### src/rtl/job_scheduler.sv
// job_scheduler: round-robin launcher sharing one accumulate controller among NREQ requesters (ready-wait timeout under SCHED_TIMEOUT_EN)
module job_scheduler #(
  parameter int NREQ = 4,
  parameter int CNT_LEN = 9,
  parameter int TO_CYC = 16
) (
  input  logic                    clk,
  input  logic                    rst,
  input  logic [NREQ-1:0]         req,
  input  logic                    ready,
  output logic                    start,
  output logic                    cntDone,
  output logic [NREQ-1:0]         gnt,
  output logic [$clog2(NREQ)-1:0] gnt_id,
  output logic [NREQ-1:0]         done,
  output logic                    busy,
  output logic                    err
);
  localparam int IW = $clog2(NREQ);
  typedef enum logic [2:0] {FLUSH, IDLE, LAUNCH, RUN, WAIT} state_t;
  state_t state, nxt;
  logic [7:0] cnt;
  logic [IW-1:0] ptr, pick, idx;
  logic [NREQ-1:0] oh;
  logic to, cnt_en, last;
  if (NREQ < 2 || NREQ > 8 || CNT_LEN < 1 || CNT_LEN > 255 || TO_CYC < 1 || TO_CYC > 255) begin : g_bad_param
    $error("job_scheduler: parameter out of range");
  end
`ifdef SCHED_TIMEOUT_EN
  assign to = state == WAIT && !ready && cnt == 8'(TO_CYC);
  assign cnt_en = 1'b1;
`else
  assign to = 1'b0;
  assign cnt_en = state != WAIT;
`endif
  assign last = state == RUN && cnt == 8'(CNT_LEN - 1);
  assign oh = NREQ'(1) << gnt_id;
  always_comb begin
    pick = ptr;
    idx = '0;
    for (int i = NREQ - 1; i >= 0; i--) begin
      idx = IW'((int'(ptr) + i) % NREQ);
      if (req[idx]) pick = idx;
    end
  end
  always_comb begin
    nxt = state == FLUSH  ? (cnt == 8'd2 ? IDLE : FLUSH) :
          state == IDLE   ? (|req ? LAUNCH : IDLE) :
          state == LAUNCH ? RUN :
          state == RUN    ? (last ? WAIT : RUN) :
          state == WAIT   ? (ready ? IDLE : to ? FLUSH : WAIT) : FLUSH;
  end
  always_ff @(posedge clk) begin
    if (rst) begin
      state <= FLUSH;
      cnt <= '0;
      ptr <= '0;
      gnt_id <= '0;
    end else begin
      state <= nxt;
      cnt <= nxt != state ? '0 : cnt_en ? cnt + 8'd1 : cnt;
      if (state == IDLE && |req) gnt_id <= pick;
      if (state == WAIT && (ready || to)) ptr <= gnt_id == IW'(NREQ - 1) ? '0 : gnt_id + 1'b1;
    end
  end
  assign start = state == LAUNCH;
  assign cntDone = state == FLUSH || last;
  assign gnt = (state == LAUNCH || state == RUN || state == WAIT) ? oh : '0;
  assign done = (state == WAIT && ready) ? oh : '0;
  assign busy = state != IDLE;
  assign err = to;
endmodule

### config.mk
export PLATFORM = asap7
export DESIGN_NAME = job_scheduler
export DESIGN_NICKNAME = d
export VERILOG_FILES = /design/src/rtl/job_scheduler.sv
export SDC_FILE = /design/constraint.sdc
export NUM_CORES = 1
export LEC_CHECK = 0
export BUFFER_PORTS_ARGS = -buffer_cell BUFx2_ASAP7_75t_R
export CORE_UTILIZATION = 35
export CORNER = TC
export DETAILED_ROUTE_END_ITERATION = 16
export GPL_ROUTABILITY_DRIVEN = 1
export REMOVE_ABC_BUFFERS = 1
export SYNTH_ARGS = -nofsm -noshare
export SYNTH_HDL_FRONTEND = slang
export SYNTH_SLANG_ARGS = --single-unit
export TNS_END_PERCENT = 30
### constraint.sdc
# times in ps, capacitances in fF
create_clock -name clk -period 240 [get_ports clk]
set_input_delay 36 -clock clk [delete_from_list [all_inputs] [get_ports clk]]
set_output_delay 36 -clock clk [all_outputs]
set_load 1 [all_outputs]
Yosys cells after proc, flatten, opt, wreduce, memory -nomap -nowiden

Cells that the tools add are included.

$add $sub $neg: 5
Magnitude comparators: 4
Eq/ne operators: 10
Shift operators: 1
Muxes and demuxes: 24
Reductions and logical operators: 9

Operators with widths:

| kind                                                | count |
|---|---|
| 2-to-1 mux 3 bit                                    | 7 |
| < comparator 2 x 3 -> 1 bit (second input constant) | 4 |
| 2-to-1 mux 2 bit                                    | 6 |
| adder 8 x 1 -> 8 bit (second input constant)        | 1 |
| binary-select mux 1 bit (select 2 bit)              | 4 |
| == test 8 x 2 -> 1 bit (second input constant)      | 1 |
| == test 8 x 4 -> 1 bit (second input constant)      | 1 |
| 2-to-1 mux 4 bit                                    | 2 |
| == test 3 x 2 -> 1 bit (second input constant)      | 2 |
| 2-to-1 mux 1 bit                                    | 5 |
| adder 2 x 1 -> 2 bit (second input constant)        | 2 |
| adder 2 bit (second input constant)                 | 2 |
| OR reduction 4 bit                                  | 1 |
| left shift 1 x 2 -> 4 bit (first input constant)    | 1 |
| == test 3 x 1 -> 1 bit (second input constant)      | 1 |
| == test 3 bit (second input constant)               | 1 |
| logical AND 1 bit                                   | 3 |
| zero test 3 bit                                     | 1 |
| logical OR 1 bit                                    | 3 |
| != test 3 x 1 -> 1 bit (second input constant)      | 1 |
| != test 3 bit                                       | 1 |
| != test 3 bit (second input constant)               | 1 |
| == test 2 bit (second input constant)               | 1 |
| OR reduction 2 bit                                  | 1 |

Flip-flop bits (word level): 15
Bits of input ports: 7
Output and inout port bits: 14
Logic and storage cells: 57

Depth between registers and ports, before layout

Gate-level depths: netlist (run 1).

Depth in word-level cells: 9
Mapped depth: 7
Gate-level depth less buffers: 6

Worst setup path before layout (run 1)

OpenSTA, ideal clock, no wires.

Path kind: register to register
Start: reg cnt[4]
End: reg cnt[0]
Library setup time: 20.2 ps
Data arrival time: 239.7 ps
Required time: 219.8 ps
Slack: -20.0 ps
Stages on the path, launching flop included: 7
Path buffers: 0
Clock period less this slack: 260.0 ps
Cell sequence: DFFHQNx1 -> AND4x1 -> AND5x1 -> OR4x2 -> OAI21x1 -> AOI21x1 -> OA211x2

Longest elaborated chain between the ends: 9
Elaborated cells on any way between the ends: 11
Those cells by class: 3 x eq/ne; 6 x mux; 2 x reduce/logical

Ends and longest elaborated chain:

| what                           | line | text |
|---|---|---|
| from (decl)                    | 22   | `logic [7:0] cnt;` |
| from (signal assigned)         | 61   | `cnt <= nxt != state ? '0 : cnt_en ? cnt + 8'd1 : cnt;` |
| == test 8 x 4 -> 1 bit         | 36   | `assign last = state == RUN && cnt == 8'(CNT_LEN - 1);` |
| logical AND 1 bit              | 36   |  |
| 2-to-1 mux 3 bit (2 in series) | 50   | `state == RUN ? (last ? WAIT : RUN) :` |
| 2-to-1 mux 3 bit               | 49   | `state == LAUNCH ? RUN :` |
| 2-to-1 mux 3 bit               | 48   | `state == IDLE ? (\|req ? LAUNCH : IDLE) :` |
| 2-to-1 mux 3 bit *             | 47   | `nxt = state == FLUSH ? (cnt == 8'd2 ? IDLE : FLUSH) :` |
| != test 3 bit *                | 61   |  |
| OR reduction 2 bit (no line) * | --   |  |

Mark *: on every way between the ends. The rest lies on a longest branch, timed or not.
A chain may end at the register's enable or synchronous reset.

Final worst setup path (run 1)

Start: reg cnt[7]
End: out cntDone

Longest elaborated chain between the ends: 3

Ends and longest elaborated chain:

| what                   | line | text |
|---|---|---|
| == test 8 x 4 -> 1 bit | 36   |  |
| logical AND 1 bit      | 36   |  |
| logical OR 1 bit       | 67   | `assign cntDone = state == FLUSH \|\| last;` |
| to (decl)              | 12   | `output logic cntDone,` |

Every way passes these cells.

==> metrics.md, run 1 <==
| Metric | Value |
|---|---|
| CTS root buffer | `BUFx2` |
| Transition time of the tightest slew-check pin | `just under 60 ps` |
| Drt drc | `0` |
| Die area | `approximately 73 µm²` |
| Netlist cell types | `26` |
| Area leader, netlist | `DFFHQNx1` |
| FMAX | `between 3000 and 4000 MHz` |
| Violated checks | `setup timing` |
| H-tree levels | `1` |
| Post-synthesis compound-gate area fraction | `0.242` |
| Mapped Area | `~15 µm²` |
| Largest family of logic cells by synthesized area | `simple AND/OR/NAND/NOR gates` |
| Share of post-route cells with drive strength above 1 | `0.547` |
| Post-synthesis simple-gate area fraction | `0.294` |
| Post-route ant nets | `0` |
| Worst stage delay on the critical path | `between 50 and 60 ps` |
| Pre-antenna DRT Iters | `2` |
| Cell area power density | `19100 mW/mm²` |
| CTS buffer count | `3` |
| Commonest non-fill, non-tap cell in the layout | `BUFx3` |
| DP Wirelength | `~260 µm` |
| Layout fillers | `212` |
| Skew final | `between 3 and 4 ps` |
| Adder-Cell Fraction of Synth Area | `0` |
| IO Pins | `21` |
| Max Slew Vio Count | `0` |
| Hold slack final | `~0.8 ps` |
| Initial Util | `0.370` |
| Setup violators final | `19` |
| Yosys reg bits | `15` |
| Worst Setup Slack, final | `-42.6 ps` |
| Tmin final | `approximately 280 ps` |
| Chip height | `around 8.5 µm` |
| Normalized max-slew margin | `0.818` |
| WS Path Type | `flop to primary output` |
| WL/cell | `about 1.4 µm` |
| Overflow after GRT | `0` |
| Worst path arrival time | `approximately 250 ps` |
| RePlAce Congestion | `0.478` |
| P_leak | `about 25 nW` |
| Largest net degree at the start of global routing | `11` |
| Post-Syn Area per Cell | `about 0.12 µm²` |
| Setup crit start kind | `flop` |
| Die W | `approximately 8.5 µm` |
| Crit-path max FO | `2` |
| Cells after synthesis | `126` |
| Largest cells by area after synthesis | `DFFHQNx1 (29%), OA211x2 (9.4%), AND3x1 (5.9%)` |
| First-pass GRT wire length | `between 500 and 600 µm` |
| Hold wc startpoint | `rst` |
| Antenna diodes | `0` |
| CP required | `roughly 200 ps` |
| Syn-to-layout area delta | `44.4%` |
| Core area | `between 40 and 50 µm²` |
| Status | `finished with violations` |
| Setup slack at placement | `-20.7 ps` |
| Vias | `approximately 1400` |
| Post-synthesis xor/xnor area fraction | `0.0861` |
| TritonCTS clock tree | `done` |
| Commonest cells after routing, fill and taps aside | `BUFx3 (43), INVx1 (15), DFFHQNx1 (14)` |
| RR Startpoint | `state[1]` |
| Hold Path Class | `input port to flop` |
| FF-to-FF setup slack | `-20 ps` |
| 1st-iter DRT viols | `20` |
| Detailed-route wire length | `320 µm` |
| Clk buf depth | `2` |
| Vias per inst | `between 6 and 7` |
| Crit. End Element | `primary output` |
| Crit share post-route | `1.18` |
| IR drop worst, VDD | `roughly 5 mV` |
| Count of hold-fix buffers inserted at cts | `0` |
| RSZ-0062 raised after global routing | `true` |
| Total global-route track usage | `0.0606` |
| Post-synth top area share | `0.294` |
| TritonCTS Sinks | `15` |
| Worst setup path startpoint | `cnt[7]` |
| CTS clock-pin slew for the worst setup and hold paths | `between 20 and 30 ps` |
| Slowest CP cell | `DFFHQNx1` |
| Max Cap Violations | `0` |
| Synthesis Warnings | `1` |
| Post-synthesis sequential area ratio | `0.294` |
| Final Hold Vio Count | `0` |
| Clock latency on the worst-skew pair | `about 44 ps` |
| Rows | `23` |
| Cells along the critical path | `AND4x1, AND5x1, AND3x4, AO21x1, BUFx3` |
| Port bufs | `19` |
| Vias in the first global route | `approximately 1300` |
| Nets | `roughly 190` |
metrics by stage:
stage / total power, mW / area (µm²) / utilization / TNS, ps / std cells
CTS: 0.410 / 21.4 / 0.531 / -368 / 225
floorplan: 0.245 / 14.4 / - / -197 / 119
finish: 0.412 / 21.5 / 0.535 / -360 / 225
global placement: 0.336 / 19.8 / 0.492 / -136 / 214
detailed placement: 0.338 / 19.8 / 0.492 / -196 / 214
global route: 0.427 / 21.5 / 0.535 / -508 / 225
worst max-delay path, delay by kind of cell (launching register included):
| kind | cells | cell delay [ps] |
|---|---|---|
| simple gates | 3 | 110 |
| buf+inv | 1 | 17 |
| compound gates | 1 | 16 |
| flops | 1 | 59 |
flip-flops by register name, indices dropped and copies added (netlist names):
name	count
gnt_id	2
cnt	8
state	3
ptr	2
per-layer routing:
metal  routed length (µm)  vias up  GRT usage
M6                      0        0          0
M2                    130      736      0.132
M1                      -      552          -
M4                     18       15     0.0165
M3                    156       61      0.125
M5                     14        0     0.0192
M7                      0        -          0
cells by family (layout without fill, tap and decap cells):
family          count (synthesis)  count (layout)
simple gates                   47              47
compound gates                 32              32
buf+inv                        23              76
flops                          15              15
xor+xnor                        8               8
other cells                     1               1
repair_timing:
| item | 4_1_cts | 5_1_grt |
|---|---|---|
| setup buffers | 7 | 0 |
| endpoints found under the setup margin | 18 | 21 |
| pin swaps | 9 | 5 |
| resized for setup | 19 | 4 |
power breakdown:
group          internal (mW)  switching, mW
Combinational          0.135          0.112
Sequential             0.100         0.0103
Clock                 0.0303         0.0246
final cells by class:
class / count / area (µm²) / share of cell area
Clock buffer: 4 / 0.423 / 0.0196
Inverter: 16 / 0.714 / 0.0332
Multi-Input combinational cell: 87 / 9.61 / 0.446
Sequential cell: 15 / 4.39 / 0.204
Tap cell: 46 / 1.34 / 0.0623
Tie cell: 1 / 0.0437 / 0.00203
Timing Repair Buffer: 56 / 5.00 / 0.232
path summary, 6_finish.rpt:
check,end,depth (start not counted)
worst max-delay path,cntDone,5
worst min-delay path,state[0],2
worst max register to register,cnt[7],7
worst min register to register,ptr[0],2
cell usage after synthesis:
| master | count |
|---|---|
| INVx1 | 16 |
| DFFHQNx1 | 15 |
| OA211x2 | 12 |
| AND3x1 | 10 |
| OR3x1 | 10 |
| AO21x1 | 8 |
| AND4x1 | 7 |
| BUFx2 | 6 |
| XOR2x2 | 5 |
| AND2x2 | 4 |
| NAND2x1 | 4 |
| NOR2x1 | 4 |
| OAI21x1 | 4 |
| OA21x2 | 3 |
| OR4x1 | 3 |
| XNOR2x2 | 3 |
| AOI21x1 | 2 |
| OR2x2 | 2 |
| AND5x1 | 1 |
| AO221x1 | 1 |
| AO31x2 | 1 |
| AO32x1 | 1 |
| BUFx3 | 1 |
| NOR2x2 | 1 |
| OR4x2 | 1 |
| TIELOx1 | 1 |
No activity file was read; power rests on OpenSTA's default activity.
==> run 2, diff against run 1 <==
==> constraint.sdc (replaced) <==
# times in ps, capacitances in fF
create_clock -name clk -period 240 [get_ports clk]
set_input_delay 36 -clock clk [delete_from_list [all_inputs] [get_ports clk]]
set_output_delay 36 -clock clk [all_outputs]
set_load 5 [all_outputs]
==> run 2 against run 1 <==
Effect of this change:
- the flow still finishes with violations (setup timing)
- worst hold slack better by 0.77 ps
- via count up 1.4%
- sequential power about the same
- sequential cell count unchanged
- sequential share of layout area down 0.14 points
- clock skew up 0.58 ps
- global-route usage up 0.15 points
- utilization up 0.18 points
- clock-buffer cell count unchanged
- routed wire length up 5.0%
- setup slack worse by 9.6 ps
- largest cell class unchanged
- total power up 4.9%
- largest power group unchanged
==> metrics.md, run 2 (synthesis gave the netlist of run 1 again) <==
| Metric | Value |
|---|---|
| Status | `finished with violations` |
| Violated checks | `setup timing` |
| Worst Setup Slack, final | `-52.2 ps (-9.64 ps)` |
| Vias in the first global route | `1315 (+1.5%)` |
| Hold Path Class | `input port to flop` |
| Die area | `72.7 µm² (unchanged)` |
| Setup TNS | `-495 ps (-135 ps)` |
| Port bufs | `19 (unchanged)` |
| Count of hold-fix buffers inserted at cts | `0 (unchanged)` |
| Setup slack at placement | `-20.9 ps (-0.158 ps)` |
| CTS buffer count | `3 (unchanged)` |
| Overflow after GRT | `0 (unchanged)` |
| M4 routed WL | `23 µm (+28%)` |
| Syn-to-layout area delta | `44.9%` |
| Setup violators final | `19 (unchanged)` |
| Cell area power density | `20000 mW/mm² (+4.5%)` |
| Skew final | `4.05 ps (+0.578 ps)` |
| Layout Utilization | `0.537 (+0.00181)` |
| Commonest non-fill, non-tap cell in the layout | `BUFx3` |
| Wire length on M2 | `123 µm (-5.4%)` |
| P_leak | `25.1 nW (+1.3%)` |
| Nets | `187 (unchanged)` |
| DR WL M3 | `170 µm (+9.0%)` |
| First-pass GRT wire length | `564 µm (+2.4%)` |
| Largest net degree at the start of global routing | `11 (unchanged)` |
| Clk buf depth | `2 (unchanged)` |
| TritonCTS Sinks | `15 (unchanged)` |
| RePlAce Congestion | `0.486 (+1.7%)` |
| Antenna diodes | `0 (unchanged)` |
| Non-Filler Instances | `225 (unchanged)` |
| DP Area | `20.0 µm² (+1.2%)` |
| CTS clock-pin slew for the worst setup and hold paths | `30 ps (about the same)` |
| CP required | `204 ps (about the same)` |
| Core area | `40.2 µm² (unchanged)` |
| R2R depth | `7 (unchanged)` |
| DP Cell Count | `216 (+0.93%)` |
| Transition time of the tightest slew-check pin | `62.0 ps (+3.67 ps)` |
| FMAX | `3420 MHz (-3.3%)` |
| Commonest cells after routing, fill and taps aside | `BUFx3 (43), DFFHQNx1 (15), INVx1 (14)` |
| Top reg by flops | `cnt` |
| TritonCTS clock tree | `done` |
| Largest registers | `cnt (8), state (3)` |
| Share of post-route cells with drive strength above 1 | `0.547 (unchanged)` |
| WL/cell | `1.49 µm (+5.0%)` |
| Drt drc | `0 (unchanged)` |
| Post-route ant nets | `0 (unchanged)` |
| H-tree levels | `1 (unchanged)` |
| Total global-route track usage | `0.0621 (+0.00148)` |
| Final Cell Area | `21.6 µm² (+0.34%)` |
| Vias per inst | `6.15 (+1.4%)` |
| Rows | `23 (unchanged)` |
| Initial Util | `0.370 (unchanged)` |
| Clock latency on the worst-skew pair | `45 ps (about the same)` |
| Chip height | `8.52 µm (unchanged)` |
| Crit-path max FO | `2 (unchanged)` |
| Max Slew Vio Count | `0 (unchanged)` |
| Die W | `8.52 µm (unchanged)` |
| Max reg flops | `8 (unchanged)` |
| 1st-iter DRT viols | `7 (-65%)` |
| Final Hold Vio Count | `0 (unchanged)` |
| IO Pins | `21 (unchanged)` |
| Worst path arrival time | `256 ps (+10 ps)` |
| Setup crit start kind | `flop` |
| Max Cap Violations | `0 (unchanged)` |
| Tmin final | `292 ps (+9.64 ps)` |
| Normalized max-slew margin | `0.806 (-0.0115)` |
| Layout fillers | `191 (-9.9%)` |
| Detailed-route wire length | `336 µm (+5.0%)` |
| Hold depth | `2 (unchanged)` |
| CTS root buffer | `BUFx2` |
| Vias | `1383 (+1.4%)` |
| Crit. End Element | `primary output` |
| RSZ-0062 raised after global routing | `true` |
| WS Path Type | `flop to primary output` |
| Pre-antenna DRT Iters | `2 (unchanged)` |
| IR drop worst, VDD | `5.96 mV (+21%)` |
| Design Power | `432 µW (+4.9%)` |
| DP Wirelength | `263 µm (+1.6%)` |
| Hold slack final | `1.57 ps (+0.766 ps)` |
| Crit share post-route | `1.22 (+0.0402)` |
-- run 2: changes by cell type in the layout (fill, tap and decap cells not counted) --
cell,before,now
BUFx6f,4,5
BUFx2,12,11
INVx2,1,2
INVx1,15,14
DFFHQNx1,14,15
DFFHQNx2,1,0
-- run 2: power breakdown --
part / total, mW / switching, mW / internal, mW
sequential: 0.112 / 0.0126 / 0.0992
clock: 0.0555 / 0.0252 / 0.0303
combinational: 0.265 / 0.133 / 0.132
total: 0.432 / 0.171 / 0.262
-- run 2: timing repair --
action | CTS | global route
cloned | 0 | 0
gates resized for setup | 17 | 5
pin swaps | 6 | 5
setup endpoints to repair | 18 | 21
setup buffers | 4 | 1
-- run 2: cell type report --
| class | instances | area (µm²) | area share |
|---|---|---|---|
| clock buffer | 4 | 0.423 | 0.0196 |
| tap | 46 | 1.34 | 0.0621 |
| tie | 1 | 0.0437 | 0.00203 |
| multi-input combinational | 87 | 9.61 | 0.445 |
| sequential | 15 | 4.37 | 0.203 |
| inverter | 16 | 0.729 | 0.0338 |
| timing repair buffer | 56 | 5.07 | 0.235 |
-- run 2: path summary, 6_finish.rpt --
check                           slack [ps]      start        to
worst max-delay path                   -52     cnt[6]   cntDone
worst min register to register          96  gnt_id[0]    ptr[0]
worst max register to register         -23   state[1]    cnt[7]
worst min-delay path                     2        rst  state[0]
-- run 2: worst max-delay path, cell delays in order (launching register included) --
cell	delay (ps)
DFFHQNx1	59
AND4x1	37
AND5x1	43
AND3x4	31
AO21x1	17
BUFx3	24
-- run 2: per-layer routing --
layer	global-route usage	part of all wire	vias to the layer above
M7	0	0	-
M6	0	0	0
M5	0.0248	0.054	0
M4	0.0160	0.068	17
M3	0.130	0.51	80
M2	0.131	0.37	734
M1	-	-	552
==> run 3, diff against run 2 <==
--- a/config.mk
+++ b/config.mk
@@ -6,7 +6,7 @@
 export NUM_CORES = 1
 export LEC_CHECK = 0
 export BUFFER_PORTS_ARGS = -buffer_cell BUFx2_ASAP7_75t_R
-export CORE_UTILIZATION = 35
+export CORE_UTILIZATION = 40
 export CORNER = TC
 export DETAILED_ROUTE_END_ITERATION = 16
 export GPL_ROUTABILITY_DRIVEN = 1
==> constraint.sdc (replaced) <==
# times in ps, capacitances in fF
create_clock -name clk -period 240 [get_ports clk]
set_input_delay 36 -clock clk [delete_from_list [all_inputs] [get_ports clk]]
set_output_delay 36 -clock clk [all_outputs]
set_load 10 [all_outputs]
==> run 3 against run 2 <==
Effect of this change:
- the flow still finishes with violations (setup timing)
- critical path type unchanged
- worst hold slack better by 1.6 ps
- critical path depth stayed put
- cell count is 0.44% lower
- utilization is 7.4 points higher
- global-route usage is 0.36 points higher
==> metrics.md, run 3 (synthesis gave the netlist of run 1 again) <==
| Metric | Value |
|---|---|
| Status | `finished with violations` |
| Vias | `1339 (-3.2%)` |
| CP required | `204 ps (about the same)` |
| Nets | `188 (+0.53%)` |
| Die W | `8.10 µm (-4.9%)` |
| Overflow after GRT | `0 (unchanged)` |
| TritonCTS clock tree | `done` |
| Skew final | `2.91 ps (-1.14 ps)` |
| DP Wirelength | `250 µm (-4.9%)` |
| Clock latency on the worst-skew pair | `43 ps (about the same)` |
| Setup violators final | `20 (+1)` |
| Initial Util | `0.415 (+0.0445)` |
| Final Hold Vio Count | `0 (unchanged)` |
| WL/cell | `1.45 µm (-3.1%)` |
| Syn-to-layout area delta | `47.3%` |
| Setup crit start kind | `flop` |
| Hold Path Class | `input port to flop` |
| Detailed-route wire length | `324 µm (-3.6%)` |
| 1st-iter DRT viols | `36 (+29)` |
| Design Power | `450 µW (+4.2%)` |
| Total global-route track usage | `0.0657 (+0.00364)` |
| Die area | `65.7 µm² (-9.6%)` |
| Drt drc | `0 (unchanged)` |
| Count of hold-fix buffers inserted at cts | `0 (unchanged)` |
| CTS root buffer | `BUFx2` |
| WS Path Type | `flop to primary output` |
| Largest registers | `cnt (8), state (3)` |
| Core area | `35.9 µm² (-11%)` |
| CTS buffer count | `3 (unchanged)` |
| Antenna diodes | `0 (unchanged)` |
| Top reg by flops | `cnt` |
| H-tree levels | `1 (unchanged)` |
| Largest net degree at the start of global routing | `10 (-1)` |
| Crit. End Element | `primary output` |
| Crit share post-route | `1.22 (+0.00231)` |
| Tmin final | `293 ps (+0.555 ps)` |
| Worst Setup Slack, final | `-52.8 ps (-0.555 ps)` |
| Port bufs | `19 (unchanged)` |
| Setup slack at placement | `-27.3 ps (-6.45 ps)` |
| Pre-antenna DRT Iters | `2 (unchanged)` |
| Cell area power density | `20500 mW/mm² (+2.6%)` |
| Max Slew Vio Count | `0 (unchanged)` |
| Vias per inst | `5.98 (-2.7%)` |
| Crit-path max FO | `2 (unchanged)` |
| Max Cap Violations | `0 (unchanged)` |
| Normalized max-slew margin | `0.814 (+0.00839)` |
| First-pass GRT wire length | `568 µm (+0.71%)` |
| RePlAce Congestion | `0.509 (+4.8%)` |
| Transition time of the tightest slew-check pin | `59.4 ps (-2.68 ps)` |
| Vias in the first global route | `1343 (+2.1%)` |
| Commonest non-fill, non-tap cell in the layout | `BUFx3` |
| IO Pins | `21 (unchanged)` |
| Chip height | `8.10 µm (-4.9%)` |
| Clk buf depth | `2 (unchanged)` |
| Post-route ant nets | `0 (unchanged)` |
| CTS clock-pin slew for the worst setup and hold paths | `28 ps (-2 ps)` |
| Share of post-route cells with drive strength above 1 | `0.539 (-0.00860)` |
| Rows | `22 (-4.3%)` |
| FMAX | `3420 MHz (-0.19%)` |
| TritonCTS Sinks | `15 (unchanged)` |
| Worst path arrival time | `257 ps (about the same)` |
| Max reg flops | `8 (unchanged)` |
| Violated checks | `setup timing` |
| IR drop worst, VDD | `6.31 mV (+5.9%)` |
| P_leak | `26.7 nW (+6.5%)` |
| Commonest cells after routing, fill and taps aside | `BUFx3 (35), INVx1 (16), DFFHQNx1 (15)` |
| RSZ-0062 raised after global routing | `true` |
==> run 3: cell count changes in the layout (fill, tap and decap cells not counted), sizes merged <==
cell and delta:
BUF +1
==> run 3: worst max-delay path: stages, from the launching register on <==
cell and delay [ps]:
DFFHQNx1 58, AND4x1 38, AND5x1 43, AND3x4 30, AO21x1 19, BUFx6f 24
==> run 3: path summary, 6_finish.rpt <==
kind / slack [ps] / start / depth (start not counted) / end
worst max-delay path: -53 / cnt[6] / 5 / cntDone
worst min-delay path: 3 / rst / 2 / state[0]
worst max register to register: -23 / cnt[5] / 7 / cnt[7]
worst min register to register: 91 / cnt[1] / 3 / cnt[1]
==> run 3: layer usage <==
metal / vias to the layer above / wire (µm) / track usage
M7: - / 0 / 0
M6: 0 / 0 / 0
M5: 0 / 14 / 0.0210
M4: 19 / 16 / 0.0181
M3: 42 / 170 / 0.146
M2: 724 / 124 / 0.133
M1: 554 / - / -
==> run 3: per-stage QoR <==
| step | util | setup TNS [ps] | instance area, µm² | hold slack, ps | cells |
|---|---|---|---|---|---|
| detailed placement | 0.551 | -192 | 19.8 | 54.1 | 212 |
| global placement | 0.551 | -195 | 19.8 | 54.5 | 212 |
| global route | 0.611 | -636 | 21.9 | 1.06 | 224 |
| CTS | 0.601 | -427 | 21.6 | 2.56 | 222 |
| floorplan | - | -468 | 14.4 | 33.4 | 119 |
| finish | 0.611 | -479 | 21.9 | 3.15 | 224 |
==> run 3: repair_timing <==
| action | 4_1_cts | 5_1_grt |
|---|---|---|
| pin swaps | 10 | 7 |
| setup buffers | 6 | 2 |
| resized for setup | 37 | 3 |
| endpoints found under the setup margin | 20 | 21 |
==> run 3: cell type report <==
class	instances	area (µm²)
Fill cell	190	14.0
Multi-Input combinational cell	87	9.56
Timing Repair Buffer	57	5.69
Sequential cell	15	4.37
Tap cell	44	1.28
Inverter	16	0.700
Clock buffer	4	0.292
Tie cell	1	0.0437
==> run 3: power breakdown <==
group	total, mW	internal [mW]	switching [mW]
clock network	0.0411	0.0170	0.0241
logic	0.299	0.138	0.161
registers	0.110	0.0992	0.0110
total	0.450	0.254	0.196
